===== config.mk =====
export PLATFORM = ihp-sg13g2
export DESIGN_NAME = score_uart_tx
export DESIGN_NICKNAME = d
export VERILOG_FILES = /design/src/rtl/score_uart_tx.sv
export SDC_FILE = /design/constraint.sdc
export NUM_CORES = 1
export LEC_CHECK = 0
export BUFFER_PORTS_ARGS = -buffer_cell sg13g2_buf_2
export CAP_MARGIN = 20
export CORE_ASPECT_RATIO = 0.7
export CORE_MARGIN = 20
export CORE_UTILIZATION = 55
export CTS_BUF_LIST = sg13g2_buf_16
export CTS_CLUSTER_DIAMETER = 50
export DETAILED_ROUTE_END_ITERATION = 8
export PLACE_DENSITY = 0.75
export SYNTH_ARGS = -nofsm -noshare
export SYNTH_HDL_FRONTEND = slang
export SYNTH_SLANG_ARGS = --single-unit

===== constraint.sdc =====
create_clock -name clk -period 1.6 [get_ports clk]
set_input_delay 0.24 -clock clk [delete_from_list [all_inputs] [get_ports clk]]
set_output_delay 0.24 -clock clk [all_outputs]
set_load 0.05 [all_outputs]

===== src/rtl/score_uart_tx.sv =====
// score_uart_tx
// Waits for the packed-BCD high score from the SRAM bus listener to stop changing, then
// sends it as eight 8N1 UART bytes: six ASCII digits (most significant first), CR, LF.
// Digit nibbles above 9 are sent as '?'.
//
// Parameters:
//   CLKS_PER_BIT  - clk cycles per UART bit (>= 2)
//   SETTLE_CYCLES - consecutive unchanged cycles required before a value is sent (>= 1)
//
// Ports:
//   clk        - system clock
//   reset      - synchronous, active-high reset
//   score      - 24-bit packed BCD, [23:20] = 100k digit, [3:0] = units digit
//   tx         - UART serial output, idles high
//   busy       - high while a message is being shifted out
//   sent_count - completed messages, wraps 255 -> 0
module score_uart_tx #(
    parameter int unsigned CLKS_PER_BIT  = 104,
    parameter int unsigned SETTLE_CYCLES = 1200
) (
    input  logic        clk,
    input  logic        reset,
    input  logic [23:0] score,
    output logic        tx,
    output logic        busy,
    output logic [7:0]  sent_count
);

    localparam int unsigned SettleW = (SETTLE_CYCLES > 1) ? $clog2(SETTLE_CYCLES) : 1;
    localparam int unsigned BaudW   = $clog2(CLKS_PER_BIT);

    localparam logic [SettleW-1:0] SettleLast = SettleW'(SETTLE_CYCLES - 1);
    localparam logic [BaudW-1:0]   BaudLast   = BaudW'(CLKS_PER_BIT - 1);
    localparam logic [3:0]         StopBit    = 4'd9;
    localparam logic [2:0]         LastByte   = 3'd7;

    typedef enum logic [1:0] {
        StIdle,
        StSettle,
        StSend
    } state_e;

    state_e             state_q, state_d;
    logic [23:0]        last_sent_q, last_sent_d;
    logic [23:0]        candidate_q, candidate_d;
    logic [23:0]        shadow_q, shadow_d;
    logic [SettleW-1:0] settle_cnt_q, settle_cnt_d;
    logic [2:0]         byte_idx_q, byte_idx_d;
    logic [3:0]         bit_idx_q, bit_idx_d;
    logic [BaudW-1:0]   baud_cnt_q, baud_cnt_d;
    logic [7:0]         sent_count_q, sent_count_d;

    logic [7:0]         cur_byte;
    logic [3:0]         data_sel;

    function automatic logic [7:0] digit_ascii(input logic [3:0] nib);
        return (nib <= 4'd9) ? (8'h30 + {4'h0, nib}) : 8'h3F;
    endfunction

    // State register
    always_ff @(posedge clk) begin
        if (reset) begin
            state_q      <= StIdle;
            last_sent_q  <= 24'h0;
            candidate_q  <= 24'h0;
            shadow_q     <= 24'h0;
            settle_cnt_q <= '0;
            byte_idx_q   <= 3'd0;
            bit_idx_q    <= 4'd0;
            baud_cnt_q   <= '0;
            sent_count_q <= 8'd0;
        end else begin
            state_q      <= state_d;
            last_sent_q  <= last_sent_d;
            candidate_q  <= candidate_d;
            shadow_q     <= shadow_d;
            settle_cnt_q <= settle_cnt_d;
            byte_idx_q   <= byte_idx_d;
            bit_idx_q    <= bit_idx_d;
            baud_cnt_q   <= baud_cnt_d;
            sent_count_q <= sent_count_d;
        end
    end

    // Next-state logic
    always_comb begin
        state_d      = state_q;
        last_sent_d  = last_sent_q;
        candidate_d  = candidate_q;
        shadow_d     = shadow_q;
        settle_cnt_d = settle_cnt_q;
        byte_idx_d   = byte_idx_q;
        bit_idx_d    = bit_idx_q;
        baud_cnt_d   = baud_cnt_q;
        sent_count_d = sent_count_q;

        unique case (state_q)
            StIdle: begin
                if (score != last_sent_q) begin
                    candidate_d  = score;
                    settle_cnt_d = '0;
                    state_d      = StSettle;
                end
            end
            StSettle: begin
                // A change always wins, even on the cycle the counter would expire.
                if (score != candidate_q) begin
                    candidate_d  = score;
                    settle_cnt_d = '0;
                end else if (settle_cnt_q == SettleLast) begin
                    shadow_d    = candidate_q;
                    last_sent_d = candidate_q;
                    byte_idx_d  = 3'd0;
                    bit_idx_d   = 4'd0;
                    baud_cnt_d  = '0;
                    state_d     = StSend;
                end else begin
                    settle_cnt_d = settle_cnt_q + 1'b1;
                end
            end
            StSend: begin
                if (baud_cnt_q == BaudLast) begin
                    baud_cnt_d = '0;
                    if (bit_idx_q == StopBit) begin
                        bit_idx_d = 4'd0;
                        if (byte_idx_q == LastByte) begin
                            byte_idx_d   = 3'd0;
                            sent_count_d = sent_count_q + 8'd1;
                            state_d      = StIdle;
                        end else begin
                            byte_idx_d = byte_idx_q + 3'd1;
                        end
                    end else begin
                        bit_idx_d = bit_idx_q + 4'd1;
                    end
                end else begin
                    baud_cnt_d = baud_cnt_q + 1'b1;
                end
            end
            default: state_d = StIdle;
        endcase
    end

    // Byte currently on the wire; shadow keeps it immune to score changes mid-message.
    always_comb begin
        cur_byte = 8'h0A;
        case (byte_idx_q)
            3'd0:    cur_byte = digit_ascii(shadow_q[23:20]);
            3'd1:    cur_byte = digit_ascii(shadow_q[19:16]);
            3'd2:    cur_byte = digit_ascii(shadow_q[15:12]);
            3'd3:    cur_byte = digit_ascii(shadow_q[11:8]);
            3'd4:    cur_byte = digit_ascii(shadow_q[7:4]);
            3'd5:    cur_byte = digit_ascii(shadow_q[3:0]);
            3'd6:    cur_byte = 8'h0D;
            default: cur_byte = 8'h0A;
        endcase
    end

    // Outputs: bit 0 is the start bit, bits 1..8 data LSB first, bit 9 the stop bit.
    always_comb begin
        tx         = 1'b1;
        busy       = 1'b0;
        data_sel   = bit_idx_q - 4'd1;
        sent_count = sent_count_q;
        if (state_q == StSend) begin
            busy = 1'b1;
            if (bit_idx_q == 4'd0) begin
                tx = 1'b0;
            end else if (bit_idx_q == StopBit) begin
                tx = 1'b1;
            end else begin
                tx = cur_byte[data_sel[2:0]];
            end
        end
    end

endmodule


-- Word-level counts from Yosys, hierarchy flattened
Index checks and enable logic that the tools add are counted.
- register bits: 83
- latch bits: 0
- bits in writable memories: 0
- bits in read-only memories: 0
- input port bits: 26
- output and inout port bits: 10
- logic and storage cells: 105
- memories: 0
- $add $sub $neg: 12
- multipliers: 0
- divide/modulo/power cells: 0
- $lt $le $gt $ge: 7
- eq/ne operators: 22
- shift-type cells: 0
- muxes and demuxes: 42
- bitwise logic cells: 1
- reduce and logical (&&, ||, !) cells: 13
- operators by type and width (cell ; count):
    two-way mux 7 bit ; 9
    one-hot mux 7 bit (7 select lines) ; 1
    two-way mux 24 bit ; 2
    inequality test 24 bit ; 2
    one-hot mux 24 bit (2 select lines) ; 1
    adder 6 x 4 -> 7 bit (first input constant) ; 6
    two-way mux 11 bit ; 3
    less-or-equal comparator 4 bit (second input constant) ; 6
    one-hot mux 11 bit (2 select lines) ; 1
    two-way mux 4 bit ; 4
    two-way mux 3 bit ; 5
    inequality test 2 bit (second input constant) ; 7
    one-hot mux 7 bit (2 select lines) ; 1
    equality test 3 bit (second input constant) ; 4
    two-way mux 2 bit ; 6
    AND reduction 3 bit ; 4
    adder 11 x 1 -> 11 bit (second input constant) ; 1
    equality test 11 bit (second input constant) ; 1
    adder 8 x 1 -> 8 bit (second input constant) ; 1
    one-hot mux 4 bit (2 select lines) ; 1
    AND reduction 4 bit ; 2
    adder 7 x 1 -> 7 bit (second input constant) ; 1
    equality test 7 bit (second input constant) ; 1
    equality test 3 x 2 -> 1 bit (second input constant) ; 2
    20 further kinds ; 25

-- Logic depth before layout (Yosys ltp)
Gate-level depths: netlist of run 1.
- word-level depth: 8
- depth in mapped cells: 10

-- Worst setup path after synthesis of run 1
Ideal clock, no wire load.
- path kind: input to register
- start point: input score[8]
- end point: register candidate_q[10]
- arrival: 1.292 ns
- required time: 1.478 ns
- slack: 0.186 ns
- cell stages on the path: 9
- buffers on the path: 3
- cells stage by stage: xnor2_1 -> nand4_1 -> or4_1 -> buf_4 -> nor2_2 -> or2_1 -> buf_8 -> buf_16 -> mux2_1
- longest elaborated chain between the ends: 3
- elaborated cells on any way between the ends: 5
- classes of those cells: eq/ne (4); reduce/logical (1)
- ends and longest elaborated chain (element ; line ; RTL):
    start, declared ; 23 ; input logic [23:0] score,
    inequality test 24 bit (on tied branches) ; 107, 99 ;
    inequality test 2 bit (no line) ; -- ;
    AND reduction 3 bit (no line) * ; -- ;
    end signal, assigned ; 75 ; candidate_q <= candidate_d;
    end, declared ; 45 ; logic [23:0] candidate_q, candidate_d;
Mark *: on every way between the ends. The rest lies on a longest branch, timed or not.
A chain may end at the register's enable or synchronous reset.

-- Worst setup path in the final report of run 1
- start point: register shadow_q[1]
- end point: output tx
- longest elaborated chain between the ends: 8
- elaborated cells on any way between the ends: 9
- classes of those cells: add/sub (1); order compare (1); mux (7)
- ends and longest elaborated chain (element ; line ; RTL):
    start, declared ; 46 ; logic [23:0] shadow_q, shadow_d;
    start signal, assigned ; 76 ; shadow_q <= shadow_d;
    adder 6 x 4 -> 7 bit / less-or-equal comparator 4 bit (equally long branches) ; 57 ; return (nib <= 4'd9) ? (8'h30 + {4'h0, nib}) : 8'h3F;
    two-way mux 7 bit * ; 57 ;
    one-hot mux 7 bit (7 select lines) * ; 147 ; case (byte_idx_q)
    binary-select mux 1 bit (select 3 bit) * ; 172 ; tx = cur_byte[data_sel[2:0]];
    two-way mux 1 bit (implied by the code) * ; 172 ;
    two-way mux 1 bit * ; 169 ; end else if (bit_idx_q == StopBit) begin
    two-way mux 1 bit * ; 167 ; if (bit_idx_q == 4'd0) begin
    two-way mux 1 bit * ; 165 ; if (state_q == StSend) begin
    end, declared ; 24 ; output logic tx,
Mark *: on every way between the ends. The rest lies on a longest branch, timed or not. The select of a mux whose other input is x is not followed.

==> results of run 1 <==
where the power goes:
| part | switching [uW] | internal (uW) |
|---|---|---|
| logic | 126 | 101 |
| registers | 19.5 | 2840 |
| clock network | 696 | 1560 |
| total | 842 | 4500 |
worst register-to-register path: cells and delay by family (launching register included):
family / cells / stage delay [ps]
AOI/OAI and AO/OA: 1 / 70
and+or+nand+nor: 5 / 920
buffers and inverters: 2 / 210
DFF: 1 / 210
registers in the layout, indices dropped and copies added (netlist names):
signal,cells
bit_idx_q,4
shadow_q,24
state_q,2
candidate_q,24
sent_count,8
baud_cnt_q,7
byte_idx_q,3
settle_cnt_q,11
cells by family (layout without fill, tap and decap cells):
| group | Yosys count | in the layout | share of synthesized area [%] |
|---|---|---|---|
| buffers and inverters | 71 | 184 | 6.67 |
| AOI/OAI and AO/OA | 114 | 114 | 11.8 |
| and+or+nand+nor | 278 | 278 | 26.1 |
| other | 1 | 83 | 0.0756 |
| muxes | 25 | 25 | 4.73 |
| DFF | 83 | 83 | 42.4 |
| xor gates and xnor gates | 55 | 55 | 8.32 |
through the flow:
step / total power [uW] / TNS [ps]
floorplan: 3010 / 0
global placement: 3090 / -3570
detailed placement: 3100 / -5400
CTS: 5360 / -32.9
global route: 5480 / -234
finish: 5340 / 0
cell usage after synthesis, types with 16 or more instances:
cell | count | share of area, %
sg13g2_nand2_1 | 86 | 6.5
sg13g2_dfrbpq_1 | 83 | 42
sg13g2_nor2b_1 | 58 | 5.5
sg13g2_a21oi_1 | 56 | 5.3
sg13g2_xor2_1 | 39 | 5.9
sg13g2_o21ai_1 | 36 | 3.4
sg13g2_buf_1 | 29 | 2.2
sg13g2_mux2_1 | 25 | 4.7
sg13g2_nor2_1 | 22 | 1.7
sg13g2_inv_1 | 18 | 1.0
sg13g2_nand3_1 | 18 | 1.7
sg13g2_buf_2 | 16 | 1.5
sg13g2_nor3_1 | 16 | 1.5
sg13g2_xnor2_1 | 16 | 2.4
path summary, 6_finish.rpt:
path	start	end	slack, ps	cells after the start
setup / recovery	shadow_q[1]$_SDFFE_PP0P_	tx	20	8
hold / removal	reset	sent_count[0]$_SDFFE_PP0P_	230	2
setup reg to reg	settle_cnt_q[7]$_SDFFE_PP0P_	shadow_q[20]$_SDFFE_PP0P_	50	8
hold reg to reg	byte_idx_q[0]$_SDFFE_PP0P_	byte_idx_q[0]$_SDFFE_PP0P_	320	2
area by class of cell:
| type | instances | area [sq um] |
|---|---|---|
| multi-input cells | 472 | 4950 |
| fillers | 793 | 4760 |
| flip-flops and latches | 83 | 4090 |
| repair buffers | 136 | 1330 |
| clock buffers | 17 | 771 |
| tie cells | 83 | 602 |
| inverters | 18 | 98.0 |
| clock inverters | 13 | 70.8 |
routing by layer:
metal / vias to the layer above / wire (um) / share of wire (%)
Metal3: 113 / 9100 / 47
Metal1: 2485 / - / -
Metal2: 2058 / 9710 / 50
Metal5: - / 10 / 0.052
Metal4: 2 / 556 / 2.9
timing repair:
action                                  4_1_cts  5_1_grt
setup buffers                                 3        8
endpoints found under the hold margin         0        0
endpoints found under the setup margin       27       69
resized for setup                             9       30
pin swaps                                     1       20
==> impl_metrics.env, run 1 <==
export IMPL_layout_cells_most_common_list="86 x sg13g2_nand2_1, 83 x sg13g2_tiehi, 72 x sg13g2_dfrbpq_1"
export IMPL_maxCapViolations=0
export IMPL_postLayoutCoreUtil_pct=71.4
export IMPL_drtPass1Iterations=4
export IMPL_grt_max_degree=17
export IMPL_die_height_um=151
export IMPL_crit_slowest_cell="sg13g2_dfrbpq_2"
export IMPL_finalWorstPathRequiredPeriod_ps=1580
export IMPL_instances_no_fill=822
export IMPL_clock_tree_htree_level_count=4
export IMPL_routed_via_density=5.67
export IMPL_hold_buffers=0
export IMPL_wl_final_um=19400
export IMPL_n_tap_cell=0
export IMPL_critPathArrivalTime_ps=1340
export IMPL_io_pins=36
export IMPL_floorplan_initialDensity_pct=57.6
export IMPL_grt_use_metal4_pct=0.0618
export IMPL_worst_hold_path_type="primary input to register"
export IMPL_synth_warnings=1
export IMPL_timing_critical_path_max_delay_family="compound AO/OA/AOI/OAI gates"
export IMPL_cp_start_kind="register"
export IMPL_portBuffers=35
export IMPL_crit_fanout=3
export IMPL_criticalPathCategory="register to output port"
export IMPL_setup_slack_ps=16.6
export IMPL_first_iter_violations=253
export IMPL_grt_pass1_wl_um=30300
export IMPL_clk_insertion_delay_late_ps=220
export IMPL_routed_via_count=4658
export IMPL_grt_total_usage_pct=8.90
export IMPL_worst_endpoint_required_ps=1360
export IMPL_min_period_over_period_pct=99.0
export IMPL_setup_violations=0
export IMPL_groute_layer_metal3_usage_pct=14.9
export IMPL_ys_ff_latch=83
export IMPL_grt_setup_unrepaired="true"
export IMPL_placement_rows=28
export IMPL_finalClockSkew_ps=8.12
export IMPL_die_area_sq_mm=0.0298
export IMPL_seq_total_area_yosys_pct=42.4
export IMPL_timing_hold_ws_ps=226
export IMPL_power_per_cell_area_mw_per_mm2=449
export IMPL_clk_path_buf_depth=2
export IMPL_vdd_ir_drop_max_v=0.0133
export IMPL_cts_inserted_buffers=17
export IMPL_number_of_global_route_vias_before_repair=4803
export IMPL_ys_types=35
export IMPL_placed_cells_incl_taps=781
export IMPL_clk_pin_slew_worst_paths_ps=20
export IMPL_total_leakage_power_uw=0.370
export IMPL_place_gp_congestion=0.511
export IMPL_max_slew_margin_pct=90.7
export IMPL_groute_layer_metal2_usage_pct=21.4
export IMPL_dieWidth_um=198
export IMPL_postSynth_topFlopCell="sg13g2_dfrbpq_1"
export IMPL_grt_busiest_layer="Metal2"
export IMPL_drt_wirelength_per_cell_um=23.6
export IMPL_drc_errors=0
export IMPL_final_nets=837
export IMPL_crit_path_buf_inv_count=2
export IMPL_place_hpwl_um=15100
export IMPL_fmax_mhz=632
export IMPL_path_cells="buf_8 -> a21o_1 -> a221oi_1 -> a21oi_1 -> o21ai_1 -> a221oi_1 -> or3_1 -> buf_8"
export IMPL_layout_commonest_cell="sg13g2_nand2_1"
export IMPL_crit_path_max_incr_delay_ps=190
export IMPL_drive_gt1_share_pct=13.4
export IMPL_syn_to_final_growth_pct=24.0
export IMPL_syn_inst=627
export IMPL_worstMarginPinSlew_ps=234
export IMPL_fp_coreArea_sq_mm=0.0167
export IMPL_drv_slew=0
export IMPL_violations="max-fanout violations"
export IMPL_run_status="finished, violations left"
export IMPL_layout_cell_area_non_filler_sq_mm=0.0119
export IMPL_cts_tree="built"
export IMPL_synthesis_area_per_instance_sq_um=15.3
export IMPL_grt_overflow=0
export IMPL_number_of_max_fanout_violations_in_the_final_report=1
export IMPL_mappedNetlistArea_sq_mm=0.00960
export IMPL_clock_sinks=83
export IMPL_placement_cell_area_sq_mm=0.0108
export IMPL_finalHoldViolations=0
export IMPL_antenna_cells_inserted=0
export IMPL_worstSetupEndpointType="output port"
export IMPL_place_worst_setup_slack_ps=-132
export IMPL_antenna_found_initial=0
export IMPL_clock_root_buffer="sg13g2_buf_16"
export IMPL_ant_nets=0
Power figures use the tool's default switching activity.
==> run 2, diff against run 1 <==
clock period = 1.8 ns   (was 1.6 ns; I/O delays follow)
==> run 2 against run 1 <==
The run still ends with max-fanout violations unresolved. First-iteration DRC count rose by 23%. Non-clock buffer count fell by 38. Worst setup slack improved by 83 ps. Global-route usage decreased by 0.13 points. Clock power fell by 11%. Clock skew down 2.4 ps. Sequential share of layout area up 1.5 points. Clock-buffer cell count did not move. Flip-flop and latch count stayed put. Sequential power down 11%.
==> impl_metrics.env, run 2 (synthesis gave the netlist of run 1 again) <==
export IMPL_seqPwrFrac_pct=53.7
export IMPL_routed_via_count=4608
export IMPL_n_tap_cell=0
export IMPL_finalClockSkew_ps=5.71
export IMPL_finalHoldViolations=0
export IMPL_metal3WireLength_um=8980
export IMPL_drv_slew=0
export IMPL_grt_max_degree=17
export IMPL_layout_cell_area_non_filler_sq_mm=0.0114
export IMPL_placement_rows=28
export IMPL_worstMarginPinSlew_ps=229
export IMPL_seqCellArea_sq_mm=0.00407
export IMPL_cts_inserted_buffers=17
export IMPL_layout_cells_most_common_list="86 x sg13g2_nand2_1, 83 x sg13g2_dfrbpq_1, 83 x sg13g2_tiehi"
export IMPL_share_clk_of_total_power_pct=42.3
export IMPL_critPathArrivalTime_ps=1430
export IMPL_placement_cell_area_sq_mm=0.0105
export IMPL_route_metal4_wl_um=414
export IMPL_setup_violations=0
export IMPL_run_status="finished, violations left"
export IMPL_routedLengthmetal2_um=9250
export IMPL_r2r_setup_slack_ps=130
export IMPL_final_nets=799
export IMPL_power_frac_comb_pct=4.0
export IMPL_total_leakage_power_uw=0.396
export IMPL_grt_total_usage_pct=8.77
export IMPL_maxCapViolations=0
export IMPL_wl_final_um=18700
export IMPL_number_of_max_fanout_violations_in_the_final_report=1
export IMPL_clock_root_buffer="sg13g2_buf_16"
export IMPL_place_hpwl_um=14500
export IMPL_finalWorstPathRequiredPeriod_ps=1700
export IMPL_max_slew_margin_pct=90.9
export IMPL_fmax_mhz=588
export IMPL_antenna_found_initial=0
export IMPL_antenna_cells_inserted=0
export IMPL_floorplan_initialDensity_pct=57.6
export IMPL_clock_sinks=83
export IMPL_hold_path_startpoint="reset"
export IMPL_cts_tree="built"
export IMPL_power_per_cell_area_mw_per_mm2=417
export IMPL_worstSetupEndpointType="output port"
export IMPL_vdd_ir_drop_max_v=0.0160
export IMPL_worst_endpoint_required_ps=1530
export IMPL_power_net_switching_uw=746
export IMPL_syn_to_final_growth_pct=18.3
export IMPL_drive_gt1_share_pct=9.06
export IMPL_drt_wirelength_per_cell_um=23.8
export IMPL_multi_input_area_sq_mm=0.00490
export IMPL_die_area_sq_mm=0.0298
export IMPL_grt_overflow=0
export IMPL_portBuffers=35
export IMPL_min_period_over_period_pct=94.5
export IMPL_ant_nets=0
export IMPL_r2r_end="shadow_q[18]$_SDFFE_PP0P_"
export IMPL_clk_path_buf_depth=2
export IMPL_hold_critical_path_endpoint="sent_count[0]$_SDFFE_PP0P_"
export IMPL_clock_tree_htree_level_count=4
export IMPL_routed_via_density=5.88
export IMPL_crit_fanout=8
export IMPL_grt_setup_unrepaired="false"
export IMPL_layout_commonest_cell="sg13g2_nand2_1"
export IMPL_clk_pin_slew_worst_paths_ps=20
export IMPL_power_report_internal_total_uw=3990
export IMPL_grt_pass1_wl_um=29800
export IMPL_first_iter_violations=312
export IMPL_drtPass1Iterations=4
export IMPL_place_gp_congestion=0.509
export IMPL_totalPowerFinal_uw=4740
export IMPL_clk_insertion_delay_late_ps=220
export IMPL_layout_filler_cells=806
export IMPL_violations="max-fanout violations"
export IMPL_postLayoutCoreUtil_pct=68.2
export IMPL_number_of_global_route_vias_before_repair=4694
export IMPL_worst_hold_path_type="primary input to register"
export IMPL_setup_tns_ps=0
export IMPL_io_pins=36
export IMPL_r2r_start="candidate_q[6]$_SDFFE_PP0P_"
export IMPL_min_path_cells=2
export IMPL_timing_hold_ws_ps=257
export IMPL_dieWidth_um=198
export IMPL_cp_start_kind="register"
export IMPL_switching_share_pct=15.7
export IMPL_worst_r2r_path_depth=8
export IMPL_fp_coreArea_sq_mm=0.0167
export IMPL_drc_errors=0
export IMPL_biggestRegsByFlops="candidate_q: 24 flops, shadow_q: 24 flops, settle_cnt_q: 11 flops"
export IMPL_criticalPathCategory="register to output port"
export IMPL_die_height_um=151
==> run 2: critical path, cell delays in order, from the launching register on <==
cell and delay (ps):
sg13g2_dfrbpq_1 220, sg13g2_buf_1 180, sg13g2_nor2b_1 80, sg13g2_a221oi_1 150
sg13g2_a21oi_1 80, sg13g2_o21ai_1 110, sg13g2_a221oi_1 100, sg13g2_or3_1 160
sg13g2_buf_2 140
==> run 2: how the worst max path moves through the flow <==
stage	startpoint	to	slack (ps)	cells after the start
after detailed placement	score[6]	candidate_q[13]$_SDFFE_PP0P_	-30	9
after global placement	score[6]	shadow_q[13]$_SDFFE_PP0P_	0.9	9
final	byte_idx_q[2]$_SDFFE_PP0P_	tx	100	8
after CTS	baud_cnt_q[0]$_SDFFE_PP0P_	sent_count[7]$_SDFFE_PP0P_	60	6
after floorplan	score[8]	candidate_q[10]$_SDFFE_PP0P_	360	9
after global routing	byte_idx_q[2]$_SDFFE_PP0P_	tx	2	8
==> run 2: cell type report <==
cell class / instances / share of cell area, %
clock buffer: 17 / 6.79
clock inverter: 13 / 0.623
tie: 83 / 5.30
multi-input combinational: 472 / 43.1
sequential: 83 / 35.8
timing repair buffer: 98 / 7.49
inverter: 18 / 0.863
==> run 2: through the flow <==
step | setup WS (ps) | instances
after detailed placement | -31.4 | 753
after global placement | 0.931 | 753
after floorplan | 356 | 709
after global routing | 1.98 | 784
final | 99.7 | 784
after CTS | 62.4 | 783
==> run 2: per-layer routing <==
layer | vias up | share of wire, % | global-route usage, %
Metal1 | 2409 | - | -
Metal2 | 2093 | 50 | 20.8
Metal3 | 99 | 48 | 15.0
Metal4 | 7 | 2.2 | 0
Metal5 | - | 0.21 | 0
==> run 2: repair_timing <==
action | in CTS | in global routing
endpoints found under the setup margin | 0 | 15
hold buffers | 0 | 0
gates resized for setup | 0 | 4
setup buffers | 0 | 1
==> run 2: power groups by stage <==
stage                     clock network [uW]  registers [uW]  logic, uW
final                                   2010            2540        189
after global routing                    2100            2550        208
after floorplan                            0            2560        119
after detailed placement                   0            2560        182
after global placement                     0            2560        179
after CTS                               2030            2540        183
==> run 3, diff against run 2 <==
clock period = 2.1 ns   (was 1.8 ns; I/O delays follow)
==> run 3 against run 2 <==
Final cell count fell by 1.9%. Clock power is 15% lower. The run still ends with max-fanout violations unresolved. Combinational power decreased by 14%. Flip-flop and latch count unchanged. Sequential share of layout area up 0.58 points. Register-to-register slack better by 140 ps. Hold slack improved by 59 ps. Non-clock buffer count shrank 15. First-iteration DRC count fell by 1.3%. Sequential power decreased by 14%.
==> impl_metrics.env, run 3 (synthesis gave the netlist of run 1 again) <==
export IMPL_n_tap_cell=0
export IMPL_r2r_end="sent_count[7]$_SDFFE_PP0P_"
export IMPL_syn_to_final_growth_pct=16.4
export IMPL_place_gp_congestion=0.512
export IMPL_first_iter_violations=308
export IMPL_worst_r2r_path_depth=6
export IMPL_drtPass1Iterations=4
export IMPL_layout_cells_most_common_list="86 x sg13g2_nand2_1, 83 x sg13g2_dfrbpq_1, 83 x sg13g2_tiehi"
export IMPL_cp_endpoint="tx"
export IMPL_antenna_found_initial=0
export IMPL_power_per_cell_area_mw_per_mm2=362
export IMPL_floorplan_initialDensity_pct=57.6
export IMPL_routed_via_density=5.89
export IMPL_worstMarginPinSlew_ps=341
export IMPL_ant_nets=0
export IMPL_r2r_start="baud_cnt_q[0]$_SDFFE_PP0P_"
export IMPL_final_nets=784
export IMPL_drt_wirelength_per_cell_um=23.9
export IMPL_timing_critical_path_max_delay_family="compound AO/OA/AOI/OAI gates"
export IMPL_finalWorstPathRequiredPeriod_ps=1920
export IMPL_violations="max-fanout violations"
export IMPL_setup_violations=0
export IMPL_max_slew_margin_pct=86.4
export IMPL_routed_via_count=4528
export IMPL_cp_start_kind="register"
export IMPL_wl_final_um=18400
export IMPL_worst_endpoint_required_ps=1780
export IMPL_layout_commonest_cell="sg13g2_nand2_1"
export IMPL_clock_sinks=83
export IMPL_clk_pin_slew_worst_paths_ps=20
export IMPL_cts_tree="built"
export IMPL_worstSetupEndpointType="output port"
export IMPL_dieWidth_um=198
export IMPL_run_status="finished, violations left"
export IMPL_portBuffers=35
export IMPL_setup_tns_ps=0
export IMPL_total_leakage_power_uw=0.406
export IMPL_cts_repair_timing_setup_buffer_count=0
export IMPL_critPathArrivalTime_ps=1610
export IMPL_drc_errors=0
export IMPL_crit_slowest_cell="sg13g2_dfrbpq_1"
export IMPL_min_period_over_period_pct=91.6
export IMPL_antenna_cells_inserted=0
export IMPL_clock_root_buffer="sg13g2_buf_16"
export IMPL_setup_worst_path_start="byte_idx_q[1]$_SDFFE_PP0P_"
export IMPL_vdd_ir_drop_max_v=0.0161
export IMPL_timing_hold_ws_ps=316
export IMPL_fp_coreArea_sq_mm=0.0167
export IMPL_grt_max_degree=17
export IMPL_maxCapViolations=0
export IMPL_grt_total_usage_pct=8.72
export IMPL_clk_path_buf_depth=2
export IMPL_timing_critical_path_depth=8
export IMPL_criticalPathCategory="register to output port"
export IMPL_placement_rows=28
export IMPL_place_hpwl_um=14400
export IMPL_grt_overflow=0
export IMPL_number_of_max_fanout_violations_in_the_final_report=1
export IMPL_cts_inserted_buffers=17
export IMPL_clk_insertion_delay_late_ps=220
export IMPL_crit_fanout=8
export IMPL_fmax_mhz=520
export IMPL_clock_tree_htree_level_count=4
export IMPL_io_pins=36
export IMPL_path_cells="buf_2 -> nor2b_1 -> a221oi_1 -> a21oi_1 -> o21ai_1 -> a221oi_1 -> or3_1 -> buf_2"
export IMPL_r2r_setup_slack_ps=270
export IMPL_biggestRegsByFlops="candidate_q: 24 flops, shadow_q: 24 flops, settle_cnt_q: 11 flops"
export IMPL_finalClockSkew_ps=6.53
export IMPL_grt_setup_unrepaired="false"
export IMPL_finalHoldViolations=0
export IMPL_number_of_global_route_vias_before_repair=4638
export IMPL_crit_path_buf_inv_count=2
export IMPL_die_area_sq_mm=0.0298
export IMPL_crit_path_max_incr_delay_ps=280
export IMPL_layout_filler_cells=810
export IMPL_drive_gt1_share_pct=7.93
export IMPL_drv_slew=0
export IMPL_grt_pass1_wl_um=29900
export IMPL_worst_hold_path_type="register to register"
export IMPL_die_height_um=151
[run 3: stage by stage]
| step | std cells | util, % | power (uW) | instance area (sq um) | worst slack [ps] |
|---|---|---|---|---|---|
| 4_1_cts | 769 | 67.0 | 4070 | 11200 | 191 |
| 3_3_place_gp | 739 | 61.9 | 2350 | 10300 | 129 |
| 5_1_grt | 769 | 67.1 | 4150 | 11200 | 77.7 |
| 2_1_floorplan | 709 | - | 2290 | 10200 | 611 |
| 3_5_place_dp | 739 | 61.9 | 2350 | 10300 | 82.2 |
| 6_report | 769 | 67.1 | 4040 | 11200 | 177 |
[run 3: worst reg2reg max path, stage delays in order, from the launching register on]
cell	delay [ps]
sg13g2_dfrbpq_1	230
sg13g2_and3_1	210
sg13g2_nand4_1	270
sg13g2_nor4_2	370
sg13g2_nand4_1	350
sg13g2_or3_1	210
sg13g2_a21oi_2	70
[run 3: routing by layer]
layer,part of all wire [%],wire length (um),global-route usage (%)
Metal2,49,8970,21.0
Metal3,48,8790,14.7
Metal4,2.9,537,0.0155
Metal5,0.47,86,0
[run 3: where the power goes]
group / switching (uW) / total [uW] / internal, uW
Sequential: 14.4 / 2180 / 2160
Combinational: 89.7 / 162 / 71.9
Clock: 517 / 1700 / 1180
[run 3: layout make-up]
type                       count  area, sq um  area share (%)
clock buffer                  17          771            6.90
inverter                      18         98.0           0.877
multi-input combinational    472         4900            43.8
timing repair buffer          83          671            6.01
tie                           83          602            5.39
clock inverter                13         70.8           0.633
sequential                    83         4070            36.4
[run 3: worst min-delay path by stage]
stage                             startpoint                            end  cells after the start
2_1_floorplan   settle_cnt_q[9]$_SDFFE_PP0P_   settle_cnt_q[9]$_SDFFE_PP0P_                      2
3_3_place_gp    settle_cnt_q[9]$_SDFFE_PP0P_   settle_cnt_q[9]$_SDFFE_PP0P_                      2
3_5_place_dp    settle_cnt_q[9]$_SDFFE_PP0P_   settle_cnt_q[9]$_SDFFE_PP0P_                      2
4_1_cts        settle_cnt_q[10]$_SDFFE_PP0P_  settle_cnt_q[10]$_SDFFE_PP0P_                      2
5_1_grt         candidate_q[15]$_SDFFE_PP0P_      shadow_q[15]$_SDFFE_PP0P_                      2
6_report       settle_cnt_q[10]$_SDFFE_PP0P_  settle_cnt_q[10]$_SDFFE_PP0P_                      2
[run 3: repair_timing]
action                     4_1_cts  5_1_grt
gates resized for setup          0        1
setup endpoints to repair        0        3
hold buffers                     0        0
